`src/rtl/sha3_pkg.sv`:
```
// sha3_pkg: shared SHA3 sponge variant tables, padding bytes and controller state codes
package sha3_pkg;
  typedef enum logic [1:0] {SHA224, SHA256, SHA384, SHA512} sha3_mode_e;
  localparam logic [7:0] PAD_DS = 8'h06;
  localparam logic [7:0] PAD_END = 8'h80;
  localparam logic [2:0] IDLE = 3'd0;
  localparam logic [2:0] ABSORB = 3'd1;
  localparam logic [2:0] PAD = 3'd2;
  localparam logic [2:0] PERM = 3'd3;
  localparam logic [2:0] SQUEEZE = 3'd4;
  function automatic logic [6:0] rate_words(input sha3_mode_e m);
    return m == SHA224 ? 7'd72 : m == SHA256 ? 7'd68 : m == SHA384 ? 7'd52 : 7'd36;
  endfunction
  function automatic logic [6:0] digest_words(input sha3_mode_e m);
    return m == SHA224 ? 7'd14 : m == SHA256 ? 7'd16 : m == SHA384 ? 7'd24 : 7'd32;
  endfunction
endpackage

```
`src/rtl/sha3_sponge_ctrl.sv`:
```
// sha3_sponge_ctrl: SHA3 absorb/pad/permute/squeeze sequencer driving a shared Keccak-f[1600] core
module sha3_sponge_ctrl
  import sha3_pkg::*;
#(
  parameter int WIDTH = 16,
  parameter int ADDR_W = 7
) (
  input  logic              ACLK,
  input  logic              ARESETn,
  input  logic [1:0]        ID,
  input  logic              s_valid,
  output logic              s_ready,
  input  logic [WIDTH-1:0]  s_data,
  input  logic [1:0]        s_keep,
  input  logic              s_last,
  output logic              state_clr,
  output logic              xor_we,
  output logic [ADDR_W-1:0] xor_addr,
  output logic [WIDTH-1:0]  xor_data,
  output logic              perm_start,
  input  logic              perm_done,
  output logic [ADDR_W-1:0] rd_addr,
  input  logic [WIDTH-1:0]  rd_data,
  output logic              m_valid,
  input  logic              m_ready,
  output logic [WIDTH-1:0]  m_data,
  output logic              m_last,
  output logic              busy
);
  logic [2:0] state_q, state_d;
  logic [1:0] id_q, id_d;
  logic [ADDR_W-1:0] wc_q, wc_d, xor_addr_q, xor_addr_d, r_last;
  logic [5:0] oc_q, oc_d, d_last;
  logic [WIDTH-1:0] xor_data_q, xor_data_d;
  logic fin_q, fin_d, padp_q, padp_d, ph_q, ph_d;
  logic xor_we_q, xor_we_d, state_clr_q, state_clr_d, perm_start_q, perm_start_d;
  logic wc_end, last00, last01, last11;
  assign r_last = ADDR_W'(rate_words(sha3_mode_e'(id_q)) - 7'd1);
  assign d_last = 6'(digest_words(sha3_mode_e'(id_q)) - 7'd1);
  assign wc_end = wc_q == r_last;
  assign last00 = s_last && s_keep == 2'b00;
  assign last01 = s_last && s_keep == 2'b01;
  assign last11 = s_last && !last00 && !last01;
  assign s_ready = state_q == ABSORB;
  assign m_valid = state_q == SQUEEZE;
  assign m_data = m_valid ? rd_data : '0;
  assign m_last = m_valid && oc_q == d_last;
  assign rd_addr = ADDR_W'(oc_q);
  assign busy = state_q != IDLE;
  assign state_clr = state_clr_q;
  assign xor_we = xor_we_q;
  assign xor_addr = xor_addr_q;
  assign xor_data = xor_data_q;
  assign perm_start = perm_start_q;
  always_comb begin
    state_d = state_q;
    id_d = id_q;
    wc_d = wc_q;
    oc_d = oc_q;
    fin_d = fin_q;
    padp_d = padp_q;
    ph_d = ph_q;
    state_clr_d = 1'b0;
    perm_start_d = 1'b0;
    xor_we_d = 1'b0;
    xor_addr_d = '0;
    xor_data_d = '0;
    case (state_q)
      IDLE: if (s_valid) begin
        state_clr_d = 1'b1;
        id_d = ID;
        wc_d = '0;
        fin_d = 1'b0;
        padp_d = 1'b0;
        state_d = ABSORB;
      end
      ABSORB: if (s_valid) begin
        xor_we_d = !last00;
        xor_addr_d = wc_q;
        xor_data_d = last01 ? {wc_end ? PAD_DS | PAD_END : PAD_DS, s_data[7:0]} : s_data;
        wc_d = last00 || last01 ? wc_q : wc_q + ADDR_W'(1);
        fin_d = s_last && !(last11 && wc_end);
        padp_d = last11 && wc_end;
        ph_d = last01;
        state_d = wc_end && !last00 ? PERM : s_last ? PAD : ABSORB;
      end
      PAD: begin
        xor_we_d = 1'b1;
        xor_addr_d = ph_q ? r_last : wc_q;
        xor_data_d = ph_q ? {PAD_END, 8'h00} : {wc_end ? PAD_END : 8'h00, PAD_DS};
        ph_d = 1'b1;
        state_d = ph_q || wc_end ? PERM : PAD;
      end
      PERM: begin
        perm_start_d = xor_we_q;
        if (perm_done && !xor_we_q && !perm_start_q) begin
          wc_d = '0;
          ph_d = 1'b0;
          fin_d = fin_q || padp_q;
          padp_d = 1'b0;
          state_d = fin_q ? SQUEEZE : padp_q ? PAD : ABSORB;
        end
      end
      SQUEEZE: if (m_ready) begin
        oc_d = m_last ? '0 : oc_q + 6'd1;
        state_d = m_last ? IDLE : SQUEEZE;
      end
      default: state_d = IDLE;
    endcase
  end
  always_ff @(posedge ACLK or negedge ARESETn) begin
    if (!ARESETn) begin
      state_q <= IDLE;
      id_q <= '0;
      wc_q <= '0;
      oc_q <= '0;
      fin_q <= 1'b0;
      padp_q <= 1'b0;
      ph_q <= 1'b0;
      state_clr_q <= 1'b0;
      perm_start_q <= 1'b0;
      xor_we_q <= 1'b0;
      xor_addr_q <= '0;
      xor_data_q <= '0;
    end else begin
      state_q <= state_d;
      id_q <= id_d;
      wc_q <= wc_d;
      oc_q <= oc_d;
      fin_q <= fin_d;
      padp_q <= padp_d;
      ph_q <= ph_d;
      state_clr_q <= state_clr_d;
      perm_start_q <= perm_start_d;
      xor_we_q <= xor_we_d;
      xor_addr_q <= xor_addr_d;
      xor_data_q <= xor_data_d;
    end
  end
endmodule

```
`config.mk`:
```
export PLATFORM = ihp-sg13g2
export DESIGN_NAME = sha3_sponge_ctrl
export DESIGN_NICKNAME = d
export VERILOG_FILES = /design/src/rtl/sha3_pkg.sv /design/src/rtl/sha3_sponge_ctrl.sv
export SDC_FILE = /design/constraint.sdc
export NUM_CORES = 1
export LEC_CHECK = 0
export BUFFER_PORTS_ARGS = -buffer_cell sg13g2_buf_1
export CAP_MARGIN = 20
export CORE_MARGIN = 25
export CORE_UTILIZATION = 40
export CTS_BUF_LIST = sg13g2_buf_4 sg13g2_buf_8
export CTS_CLUSTER_DIAMETER = 40
export CTS_CLUSTER_SIZE = 8
export DETAILED_ROUTE_END_ITERATION = 8
export PLACE_DENSITY = 0.66
export SLEW_MARGIN = 40
export SYNTH_ARGS = -nofsm -noshare
export SYNTH_HDL_FRONTEND = slang
export SYNTH_SLANG_ARGS = --single-unit
```
`constraint.sdc`:
```
create_clock -name ACLK -period 1.6 [get_ports ACLK]
set_clock_uncertainty 0.2 [all_clocks]
set_input_delay 0.16 -clock ACLK [delete_from_list [all_inputs] [get_ports ACLK]]
set_output_delay 0.16 -clock ACLK [all_outputs]
set_load 0.01 [all_outputs]
```
# Word-level counts from Yosys, hierarchy flattened

Cells that the tools add are included.
Widths: inputs -> output; s select.

Shift-type cells: 0
Magnitude comparators: 0
Reduce and logical (&&, ||, !) cells: 30
Equality and inequality tests: 14
Muxes and demuxes: 47
Multiply operators: 0
$add $sub $neg: 4
Bitwise logic cells: 0
Divide/modulo/power cells: 0

Operator list:

| kind                | number |
|---|---|
| $mux 16             | 4 |
| $mux 7              | 8 |
| $pmux 16 s2         | 1 |
| $mux 6              | 4 |
| $pmux 7 s3          | 1 |
| $mux 3              | 6 |
| $mux 8              | 2 |
| $pmux 3 s5          | 1 |
| $pmux 7 s2          | 1 |
| $mux 1              | 11 |
| $logic_and 1x1->1   | 10 |
| $pmux 1 s3          | 3 |
| $reduce_bool 3->1   | 3 |
| $ne 2x2->1 const B  | 4 |
| $reduce_and 4->1    | 2 |
| $add 7x1->7 const B | 1 |
| $eq 7x7->1          | 1 |
| $sub 7x1->7 const B | 1 |
| $add 6x1->6 const B | 1 |
| $eq 3x2->1 const B  | 2 |
| $eq 6x6->1          | 1 |
| $mux 2              | 3 |
| $sub 6x1->6 const B | 1 |
| $logic_not 1->1     | 5 |
| 13 further kinds    | 18 |

Memories kept: 0
Logic and storage cells: 107
RAM bits: 0
Bits in latches: 0
Bits of input ports: 42
Register bits after elaboration: 47
Bits in read-only memories: 0

# Longest topological paths before layout

Gate-level depths: netlist (run 1).

Depth in word-level cells: 11
Mapped depth: 7
Depth with buffers taken out: 6

# Worst setup path before layout (run 1)

Ideal clock, no wire load.

Path type: register to register
Start point: reg state_q[0]
End point: reg oc_q[3]
Slack: 268 ps
Arrival time: 1010 ps
Required time: 1278 ps
Cell stages (with the launch flop): 7
Cell sequence: dfrbpq_1 buf_16 nor2_2 nand2_2 nor4_2 o21ai_1 mux2_1

Longest elaborated chain between the ends: 3
Elaborated cells between the ends (all ways): 4

Ends and longest elaborated chain:

| what                   | line                    | text |
|---|---|---|
| start, declared        | sha3_sponge_ctrl.sv:30  | `logic [2:0] state_q, state_d;` |
| start signal, assigned | sha3_sponge_ctrl.sv:126 | `state_q <= state_d;` |
| $eq 3x3->1             | sha3_sponge_ctrl.sv:45  | `assign m_valid = state_q == SQUEEZE;` |
| $logic_and 1x1->1      | sha3_sponge_ctrl.sv:47  | `assign m_last = m_valid && oc_q == d_last;` |
| net m_last             | sha3_sponge_ctrl.sv:27  | `output logic m_last,` |
| $mux 6                 | sha3_sponge_ctrl.sv:105 | `oc_d = m_last ? '0 : oc_q + 6'd1;` |
| end signal, assigned   | sha3_sponge_ctrl.sv:116 | `oc_q <= '0;` |
| end signal, assigned   | sha3_sponge_ctrl.sv:129 | `oc_q <= oc_d;` |
| end, declared          | sha3_sponge_ctrl.sv:33  | `logic [5:0] oc_q, oc_d, d_last;` |

The timed path passes the listed nets, and every way through them passes these cells.
A chain may end at the register's enable or synchronous reset.

# Worst setup path in the final report (run 1)

Start point: reg state_q[2]
End point: reg wc_q[6]

Longest elaborated chain between the ends: 3
Elaborated cells between the ends (all ways): 10

Ends and longest elaborated chain:

| what                                                             | line                    | text |
|---|---|---|
| $eq 3x1->1 (tied with other cells)                               | sha3_sponge_ctrl.sv:68  | `case (state_q)` |
| $ne 2x2->1 (no source line) or $reduce_bool 3->1 (tied branches) | --                      |  |
| $reduce_and 5->1 (no source line)                                | --                      |  |
| end signal, assigned                                             | sha3_sponge_ctrl.sv:128 | `wc_q <= wc_d;` |
| end, declared                                                    | sha3_sponge_ctrl.sv:32  | `logic [ADDR_W-1:0] wc_q, wc_d, xor_addr_q, xor_addr_d, r_last;` |

Parallel ways exist; a longest one is shown, timed or not.

==> results of run 1 <==
==> state kept, by name, indices dropped and copies added (netlist names) <==
name / cells
fin_q: 1
id_q: 2
oc_q: 6
padp_q: 1
perm_start: 1
ph_q: 1
state_clr: 1
state_q: 3
wc_q: 7
xor_addr: 7
xor_data: 16
xor_we: 1
==> how the worst min path moves through the flow <==
stage | from | endpoint | slack (ps) | cells after the start
final | s_keep[0] | xor_we | 20 | 3
after global routing | s_keep[0] | xor_we | 10 | 3
after CTS | s_keep[0] | xor_we | 0.7 | 3
after detailed placement | s_data[0] | xor_data[0] | 110 | 2
after global placement | oc_q[0] | oc_q[0] | 80 | 1
after floorplan | s_data[0] | xor_data[0] | 50 | 1
==> power by group through the flow <==
| stage | Sequential, µW | Clock [µW] | Combinational, µW |
|---|---|---|---|
| final | 2160 | 443 | 1230 |
| after global routing | 2190 | 513 | 1380 |
| after CTS | 2160 | 465 | 1210 |
| after detailed placement | 2180 | 0 | 1170 |
| after global placement | 2180 | 0 | 1160 |
| after floorplan | 2150 | 0 | 849 |
==> metrics by stage <==
| step | util (%) | instance area, µm² | instances | hold WS, ps |
|---|---|---|---|---|
| after global routing | 52.6 | 5620 | 406 | 13.4 |
| after detailed placement | 48.1 | 5130 | 373 | 107 |
| after CTS | 52.3 | 5590 | 403 | 0.724 |
| after global placement | 48.1 | 5130 | 373 | 81.9 |
| final | 52.6 | 5620 | 406 | 15.3 |
| after floorplan | - | 4440 | 270 | 46.5 |
==> kinds of logic (layout without fill, tap and decap cells) <==
logic type,count (synthesis),after routing,share of synthesized area [%]
mux,4,4,1.63
other cells,1,1,0.163
buf+inv,25,161,4.90
flops,47,47,51.8
compound gates,58,58,13.1
xor+xnor,2,2,0.654
simple gates,133,133,27.7
==> layout make-up <==
cell class	count	area, µm²
flip-flops and latches	47	2300
inverters	14	78.0
multi-input cells	197	1920
clock inverters	1	5.44
clock buffers	9	131
repair buffers	137	1170
tie cells	1	7.26
fillers	636	5060
==> timing repair <==
action,CTS,global route
pin swaps,1,1
gates resized for setup,0,3
endpoints found under the setup margin,1,14
hold endpoints to repair,19,0
hold buffers,19,0
setup buffers,1,3
==> synthesized netlist by cell type (all sizes together) <==
cell type,instances
nor2,21
nand3,11
and4,2
or3,2
inv,14
or2,2
a221oi,2
a21o,11
xnor2,1
nor4,6
nand3b,4
nor3,5
o21ai,29
and3,2
nand4,4
xor2,1
tielo,1
nor2b,9
and2,38
a22oi,3
dfrbpq,47
nand2,17
or4,1
buf,11
a21oi,13
mux2,4
nand2b,9
==> tightest hold or removal path, stage by stage <==
cell and delay, ps:
buf_1 70, nor2_1 90, o21ai_1 80
==> metal layers <==
| layer | global-route usage (%) | vias to the layer above | routed length (µm) |
|---|---|---|---|
| Metal2 | 13.2 | 1046 | 4740 |
| Metal5 | 0 | - | 69 |
| Metal4 | 0.0760 | 9 | 146 |
| Metal1 | - | 1227 | - |
| Metal3 | 11.3 | 34 | 5610 |
==> reports/results.tsv, run 1 <==
stage	metric	value	unit
run_status	status	complete, no violations	
timing	setup_slack	132	ps
setup_path	cp.required	1490	ps
setup_path	r2r_start	state_q[2]	
synthesis	synth_warnings	1	
power_and_ir_drop	p_switching	1110	µW
clocking	htree_levels	3	
timing	max_freq	681	MHz
die	ioPinCount	95	
synthesis	synth.area.top_cells	dfrbpq_1 (52%), and2_1 (7.8%), o21ai_1 (5.9%)	
setup_path	slowest_delay	230	ps
grt	grt_remaining_overflow	0	
setup_path	cp-start-kind	register	
setup_path	cp_cell_sequence	buf_1 > inv_1 > nand2_2 > inv_2 > and3_1 > nand3_1 > o21ai_1	
drt	drt-pass1-iter-count	4	
place	port-buffer-count	93	
setup_path	crit_end	wc_q[6]	
die	core_area	10700	µm²
place	gp_congestion	0.607	
synthesis	synth_area_leader_cell	dfrbpq_1	
synthesis	synth_area	4440	µm²
setup_path	r2r_setup_slack	130	ps
synthesis	netlist-cell-type-count	35	
grt	grt_pass1_wl	16400	µm
synthesis	synth_top_cell_area_share	51.8	%
place	dp_slack	149	ps
power_and_ir_drop	peakVddDrop	0.00742	V
clocking	cts_buffers	9	
timing	max_slew_margin	88.3	%
drt	wl	10600	µm
run	cap_violations	0	
clocking	cts_sinks	47	
setup_path	startpoint	state_q[2]	
setup_path	cp_slowest_cell	dfrbpq_1	
synthesis	synthCells	270	
clocking	clkSlewWorstSetupHoldPaths	50	ps
timing	setup_viol	0	
timing	slew_violations	0	
drt	wl_per_cell	26.0	µm
synthesis	synth_nets	312	
die	start_util	41.6	%
clocking	cts_tree	built	
die	die_area	24100	µm²
setup_path	cp.arrival	1360	ps
setup_path	crit_buf_inv	3	
layout	drive_gt1_share	5.17	%
drt	ant_nets	0	
drt	vias_per_cell	5.70	
setup_path	r2r-end	wc_q[6]	
die	die_x	155	µm
power_and_ir_drop	clkPwrFrac	11.6	%
timing	min_period	1470	ps
power_and_ir_drop	leakage	0.340	µW
timing	drv_fanout	0	
power_and_ir_drop	p_total	3830	µW
timing	setup-tns-final	0	ps
synthesis	yosysSeqAreaShare	51.8	%
timing	worst_pin_slew	294	ps
clocking	insertion_delay	220	ps
layout	final_net_count	449	
timing	rsz0062_at_grt	no	
clocking	clk_path_buf_depth	2	
power_and_ir_drop	power_density	681	nW/µm²
setup_path	crit_cells	7	
hold_path	hold_class	in2reg	
drt	vias	2316	
setup_path	crit_path_max_fanout	7	
layout	diodes	0	
grt	grt_use_total	6.11	%
synthesis	ys_ff_latch	47	
die	nWellTaps	0	
layout	layout_common_cells	buf_1 (116), dfrbpq_1 (47), and2_1 (37), o21ai_1 (29)	
layout	syn_to_final_growth	26.5	%
drt	first_iter_violations	104	
power_and_ir_drop	p_int	2720	µW
layout	final_common_cell	buf_1	
power_and_ir_drop	swShare	28.9	%
power_and_ir_drop	combPwrFrac	32.0	%
setup_path	path_delay_family	simple AND/OR/NAND/NOR gates	
setup_path	r2r.worst_path.cells	7	
grt	antenna_found_initial	0	
grt	grt_max_degree	9	
setup_path	path_class	reg2reg	
setup_path	setup.worst_path.end_class	register	
die	die_y	155	µm
synthesis	postSynthAreaPerCell	16.5	µm²
timing	hold_violations	0	
grt	grt_pass1_vias	2448	
drt	drc	0	
timing	timing.final.crit_share	91.8	%
place	hpwl	8500	µm
clocking	cts_root_buf	buf_4	
power_and_ir_drop	seqPwrFrac	56.4	%
die	rows	27	
Power figures use the tool's default switching activity.
==> run 2: changes to the inputs <==
- BUFFER_PORTS_ARGS: -buffer_cell sg13g2_buf_1 -> unset
- DONT_BUFFER_PORTS: unset -> 1
- PLACE_DENSITY: 0.66 -> unset
==> reports/results.tsv, run 2 (synthesis results as in run 1) <==
stage	metric	value	unit	change
die	ioPinCount	95		unchanged
setup_path	cp_cell_sequence	buf_1 > nor2b_2 > nand3_1 > nor2_1 > dlygate4sd3_1 > nand4_1 > o21ai_1		
power_and_ir_drop	combPwrFrac	28.5	%	-3.5 points
setup_path	path_class	reg2reg		
power_and_ir_drop	p_switching	1070	µW	-2.9%
drt	ant_nets	0		unchanged
clocking	insertion_delay	230	ps	about the same
layout	drive_gt1_share	6.62	%	+1.5 points
layout	layout_common_cells	dfrbpq_1 (45), and2_1 (37), dlygate4sd3_1 (30), o21ai_1 (29), nor2_1 (20)		
place	port-buffer-count	0		-100%
drt	drt-pass1-iter-count	4		unchanged
layout	largest_reg_flops	16		unchanged
timing	slew_violations	0		unchanged
power_and_ir_drop	power_density	732	nW/µm²	+7.4%
layout	diodes	0		unchanged
setup_path	cp-start-kind	register		
timing	timing.final.crit_share	96.0	%	+4.2 points
grt	grt_remaining_overflow	0		unchanged
timing	setup_viol	0		unchanged
grt	grt_pass1_vias	2148		-12%
place	hpwl	7650	µm	-10%
layout	final_net_count	360		-20%
drt	vias	2051		-11%
setup_path	crit_path_max_fanout	7		unchanged
die	die_area	24100	µm²	unchanged
grt	grt_pass1_wl	15200	µm	-7.4%
setup_path	cp.required	1500	ps	about the same
setup_path	setup.worst_path.end_class	register		
setup_path	cp_slowest_cell	dlygate4sd3_1		
grt	top_usage_layer	Metal2		
timing	worst_pin_slew	277	ps	-17.3 ps
clocking	cts_sinks	47		unchanged
run	cap_violations	0		unchanged
grt	grt_use_total	5.80	%	-0.30 points
run_status	status	complete, but fails checks		
clocking	cts_root_buf	buf_4		
die	die_y	155	µm	unchanged
power_and_ir_drop	clkPwrFrac	12.2	%	+0.6 points
drt	wl	10200	µm	-3.1%
setup_path	slowest_delay	390	ps	+160 ps
clocking	clk_path_buf_depth	2		unchanged
layout	final_util	47.9	%	-4.7 points
timing	min_period	1540	ps	+67.0 ps
die	nWellTaps	0		unchanged
timing	rsz0062_at_grt	yes		
setup_path	r2r_start	state_q[1]		
setup_path	crit_buf_inv	2		-1
place	post-place-cells	273		-27%
power_and_ir_drop	swShare	28.7	%	-0.25 points
grt	metal3_usage	10.8	%	-0.53 points
grt	grt.metal4_usage	0	%	-0.076 points
grt	grt_max_degree	48		+39
drt	wl_per_cell	32.3	µm	+24%
die	die_x	155	µm	unchanged
power_and_ir_drop	peakVddDrop	0.00683	V	-7.9%
power_and_ir_drop	p_int	2670	µW	-1.8%
die	start_util	41.6	%	unchanged
clocking	clkSlewWorstSetupHoldPaths	50	ps	about the same
die	rows	27		unchanged
power_and_ir_drop	leakage	0.378	µW	+11%
hold_path	min_from	s_keep[0]		
layout	syn_to_final_growth	15.2	%	
drt	first_iter_violations	120		+15%
layout	final_common_cell	dfrbpq_1		
timing	hold_violations	0		unchanged
run_status	violations	fanout limit		
grt	antenna_found_initial	0		unchanged
drt	drc	0		unchanged
clocking	cts_buffers	9		unchanged
timing	max_freq	651	MHz	-4.4%
drt	vias_per_cell	6.47		+13%
setup_path	cp.arrival	1440	ps	+80 ps
timing	drv_fanout	1		+1
layout	final_cells	317		-22%
clocking	htree_levels	3		unchanged
hold_path	hold_class	in2reg		
setup_path	path_delay_family	buffers and inverters		
clocking	cts_tree	built		
grt	use_metal2	12.6	%	-0.63 points
place	gp_congestion	0.664		+9.3%
setup_path	startpoint	state_q[1]		
die	core_area	10700	µm²	unchanged
power_and_ir_drop	seqPwrFrac	59.3	%	+2.9 points
timing	max_slew_margin	88.9	%	+0.69 points
[run 2: cell count changes in the layout (fill, tap and decap cells not counted), sizes merged]
cell         before  now
dlygate4sd3      19   30
buf             127   27
[run 2: routing by layer]
layer | vias to the layer above | wire length, µm
Metal5 | - | 9
Metal2 | 960 | 4590
Metal1 | 1050 | -
Metal4 | 2 | 139
Metal3 | 39 | 5500
[run 2: cell type report]
| class | instances | area [µm²] |
|---|---|---|
| clock inverter | 1 | 5.44 |
| fill | 624 | 5560 |
| timing repair buffer | 48 | 675 |
| clock buffer | 9 | 131 |
| inverter | 14 | 78.0 |
| sequential | 47 | 2310 |
| tie | 1 | 7.26 |
| multi-input combinational | 197 | 1920 |
[run 2: what timing repair did]
action	CTS	global route
hold endpoints to repair	83	47
resized for setup	0	3
setup buffers	1	2
pin swaps	1	2
hold buffers	29	2
setup endpoints to repair	1	12
[run 2: worst min-delay path, cell delays in order]
cell,delay (ps)
nand3_1,90
o21ai_1,80
nand2b_1,80
[run 2: metrics by stage]
step           setup slack [ps]  hold WS (ps)  TNS, ps  instance area, µm²  total power (µW)
2_1_floorplan               268          46.5        0                4440              3000
3_3_place_gp                178          47.5        0                4420              3200
3_5_place_dp                165          47.9        0                4420              3220
4_1_cts                    10.5          -159        0                5040              3740
5_1_grt                   -6.82          16.6    -6.90                5120              3970
6_report                   64.5          15.5        0                5120              3750
[run 2: power groups by stage]
stage	Combinational [µW]	Clock [µW]	Sequential [µW]
5_1_grt	1190	519	2260
3_5_place_dp	963	0	2250
6_report	1070	459	2220
3_3_place_gp	953	0	2250
2_1_floorplan	849	0	2150
4_1_cts	1030	470	2230
[run 2: path summary, 6_finish.rpt]
| check | cells after the start | slack, ps | endpoint |
|---|---|---|---|
| setup / recovery | 7 | 60 | padp_q |
| hold / removal | 3 | 20 | ph_q |
| setup reg to reg | 7 | 60 | padp_q |
| hold reg to reg | 1 | 130 | xor_addr[3] |
| max in group asynchronous | 2 | 770 | xor_data[0] |
| min in group asynchronous | 2 | 390 | oc_q[5] |
==> run 3: changes to the inputs <==
- CORE_UTILIZATION: 40 -> 50
- PLACE_DENSITY: unset -> 0.68
==> reports/results.tsv, run 3 (synthesis results as in run 1) <==
stage	metric	value	unit	change
run_status	status	complete, but fails checks		
run_status	violations	fanout limit		
timing	drv_fanout	1		unchanged
setup_path	r2r_setup_slack	90	ps	+30 ps
place	post-place-cells	273		unchanged
clocking	clkSlewWorstSetupHoldPaths	50	ps	about the same
power_and_ir_drop	power_density	738	nW/µm²	+0.89%
power_and_ir_drop	leakage	0.240	µW	-36%
timing	max_slew_margin	89.5	%	+0.60 points
die	rows	24		-11%
run	cap_violations	0		unchanged
drt	drt-pass1-iter-count	4		unchanged
drt	vias	2024		-1.3%
place	port-buffer-count	0		unchanged
layout	final_cells	315		-0.63%
clocking	clk_path_buf_depth	2		unchanged
drt	dr_wl_metal3	4490	µm	-18%
clocking	insertion_delay	240	ps	about the same
die	start_util	52.3	%	+11 points
timing	rsz0062_at_grt	no		
drt	ant_nets	0		unchanged
grt	grt_use_total	6.40	%	+0.60 points
die	die_y	144	µm	-7.2%
layout	final_common_cell	dfrbpq_1		
setup_path	cp-start-kind	register		
layout	final_net_count	358		-0.56%
setup_path	cp.arrival	1410	ps	-30 ps
setup_path	cp_slowest_cell	dlygate4sd3_1		
layout	layout_common_cells	dfrbpq_1 (46), and2_1 (37), o21ai_1 (29), dlygate4sd3_1 (27), nor2_1 (20)		
setup_path	startpoint	state_q[0]		
setup_path	crit_path_max_fanout	5		-2
drt	wl	9930	µm	-3.0%
power_and_ir_drop	peakVddDrop	0.00596	V	-13%
setup_path	cp_cell_sequence	nor2b_2 > nand3_1 > nor2_1 > dlygate4sd3_1 > nand4_1 > o21ai_1		
grt	grt_pass1_vias	2102		-2.1%
timing	hold_violations	0		unchanged
die	die_x	144	µm	-7.2%
timing	timing.final.crit_share	94.3	%	-1.7 points
layout	fill_cells	462		-26%
setup_path	path_class	reg2reg		
layout	largest_reg_flops	16		unchanged
place	hpwl	7380	µm	-3.5%
timing	setup-tns-final	0	ps	unchanged
timing	worst_pin_slew	262	ps	-14.9 ps
place	gp_congestion	0.565		-15%
die	core_area	8490	µm²	-20%
grt	grt_max_degree	48		unchanged
clocking	cts_buffers	9		unchanged
die	die_area	20800	µm²	-14%
die	nWellTaps	0		unchanged
clocking	cts_root_buf	buf_4		
hold_path	hold_class	in2reg		
grt	grt_remaining_overflow	0		unchanged
clocking	cts_tree	built		
grt	antenna_found_initial	0		unchanged
hold_path	min_from	s_keep[0]		
die	ioPinCount	95		unchanged
drt	vias_per_cell	6.43		-0.69%
setup_path	r2r_start	state_q[0]		
layout	final_util	59.7	%	+12 points
setup_path	cp.required	1500	ps	about the same
timing	min_period	1510	ps	-26.4 ps
power_and_ir_drop	p_total	3740	µW	-0.15%
clocking	cts_sinks	47		unchanged
timing	max_freq	663	MHz	+1.8%
drt	first_iter_violations	133		+11%
drt	wl_metal2	5250	µm	+14%
layout	drive_gt1_share	6.67	%	+0.042 points
setup_path	slowest_delay	380	ps	about the same
drt	drc	0		unchanged
timing	slew_violations	0		unchanged
timing	setup_viol	0		unchanged
layout	diodes	0		unchanged
clocking	htree_levels	3		unchanged
setup_path	setup.worst_path.end_class	register		
grt	grt_pass1_wl	14700	µm	-3.0%
drt	wl_per_cell	31.5	µm	-2.4%
drt	dr_wl_metal4	183	µm	+32%
layout	syn_to_final_growth	14.1	%	
run 3: area by class of cell:
cell class / instances / area, µm² / area share, %
multi-input cells: 197 / 1920 / 38.0
clock inverters: 1 / 5.44 / 0.107
clock buffers: 9 / 131 / 2.58
repair buffers: 46 / 617 / 12.2
tie cells: 1 / 7.26 / 0.143
flip-flops and latches: 47 / 2300 / 45.5
inverters: 14 / 78.0 / 1.54
run 3: worst paths after layout:
check | endpoint | depth (start not counted)
max | padp_q | 6
min | ph_q | 3
max reg2reg | padp_q | 6
min reg2reg | xor_addr[3] | 1
max in group asynchronous | xor_addr[0] | 2
min in group asynchronous | oc_q[4] | 2
run 3: critical path: cells and delay by family, from the launching register on:
kind	cells	cell delay, ps
AOI/OAI and AO/OA	1	60
buffers and inverters	1	380
DFF	1	250
and+or+nand+nor	4	500
run 3: routing by layer:
layer,vias up,global-route usage [%],part of all wire [%]
Metal2,949,15.8,53
Metal3,30,10.3,45
Metal1,1043,-,-
Metal4,2,0.172,1.8
Metal5,-,0,0.030
run 3: where the power goes:
part           total (µW)  switching [µW]  internal (µW)
registers            2220             237           1980
clock network         456             247            209
logic                1070             604            463
run 3: timing repair:
item,CTS,global route
setup buffers,1,3
endpoints found under the hold margin,82,47
hold buffers,26,2
resized for setup,0,4
endpoints found under the setup margin,1,11
pin swaps,1,1
run 3: per-stage QoR:
step	hold WS (ps)	area [µm²]	setup slack (ps)
after floorplan	46.5	4440	268
after global placement	47.4	4400	181
after detailed placement	47.9	4400	163
after CTS	-163	4970	37.3
after global routing	5.65	5070	7.06
final	18.9	5070	91.0
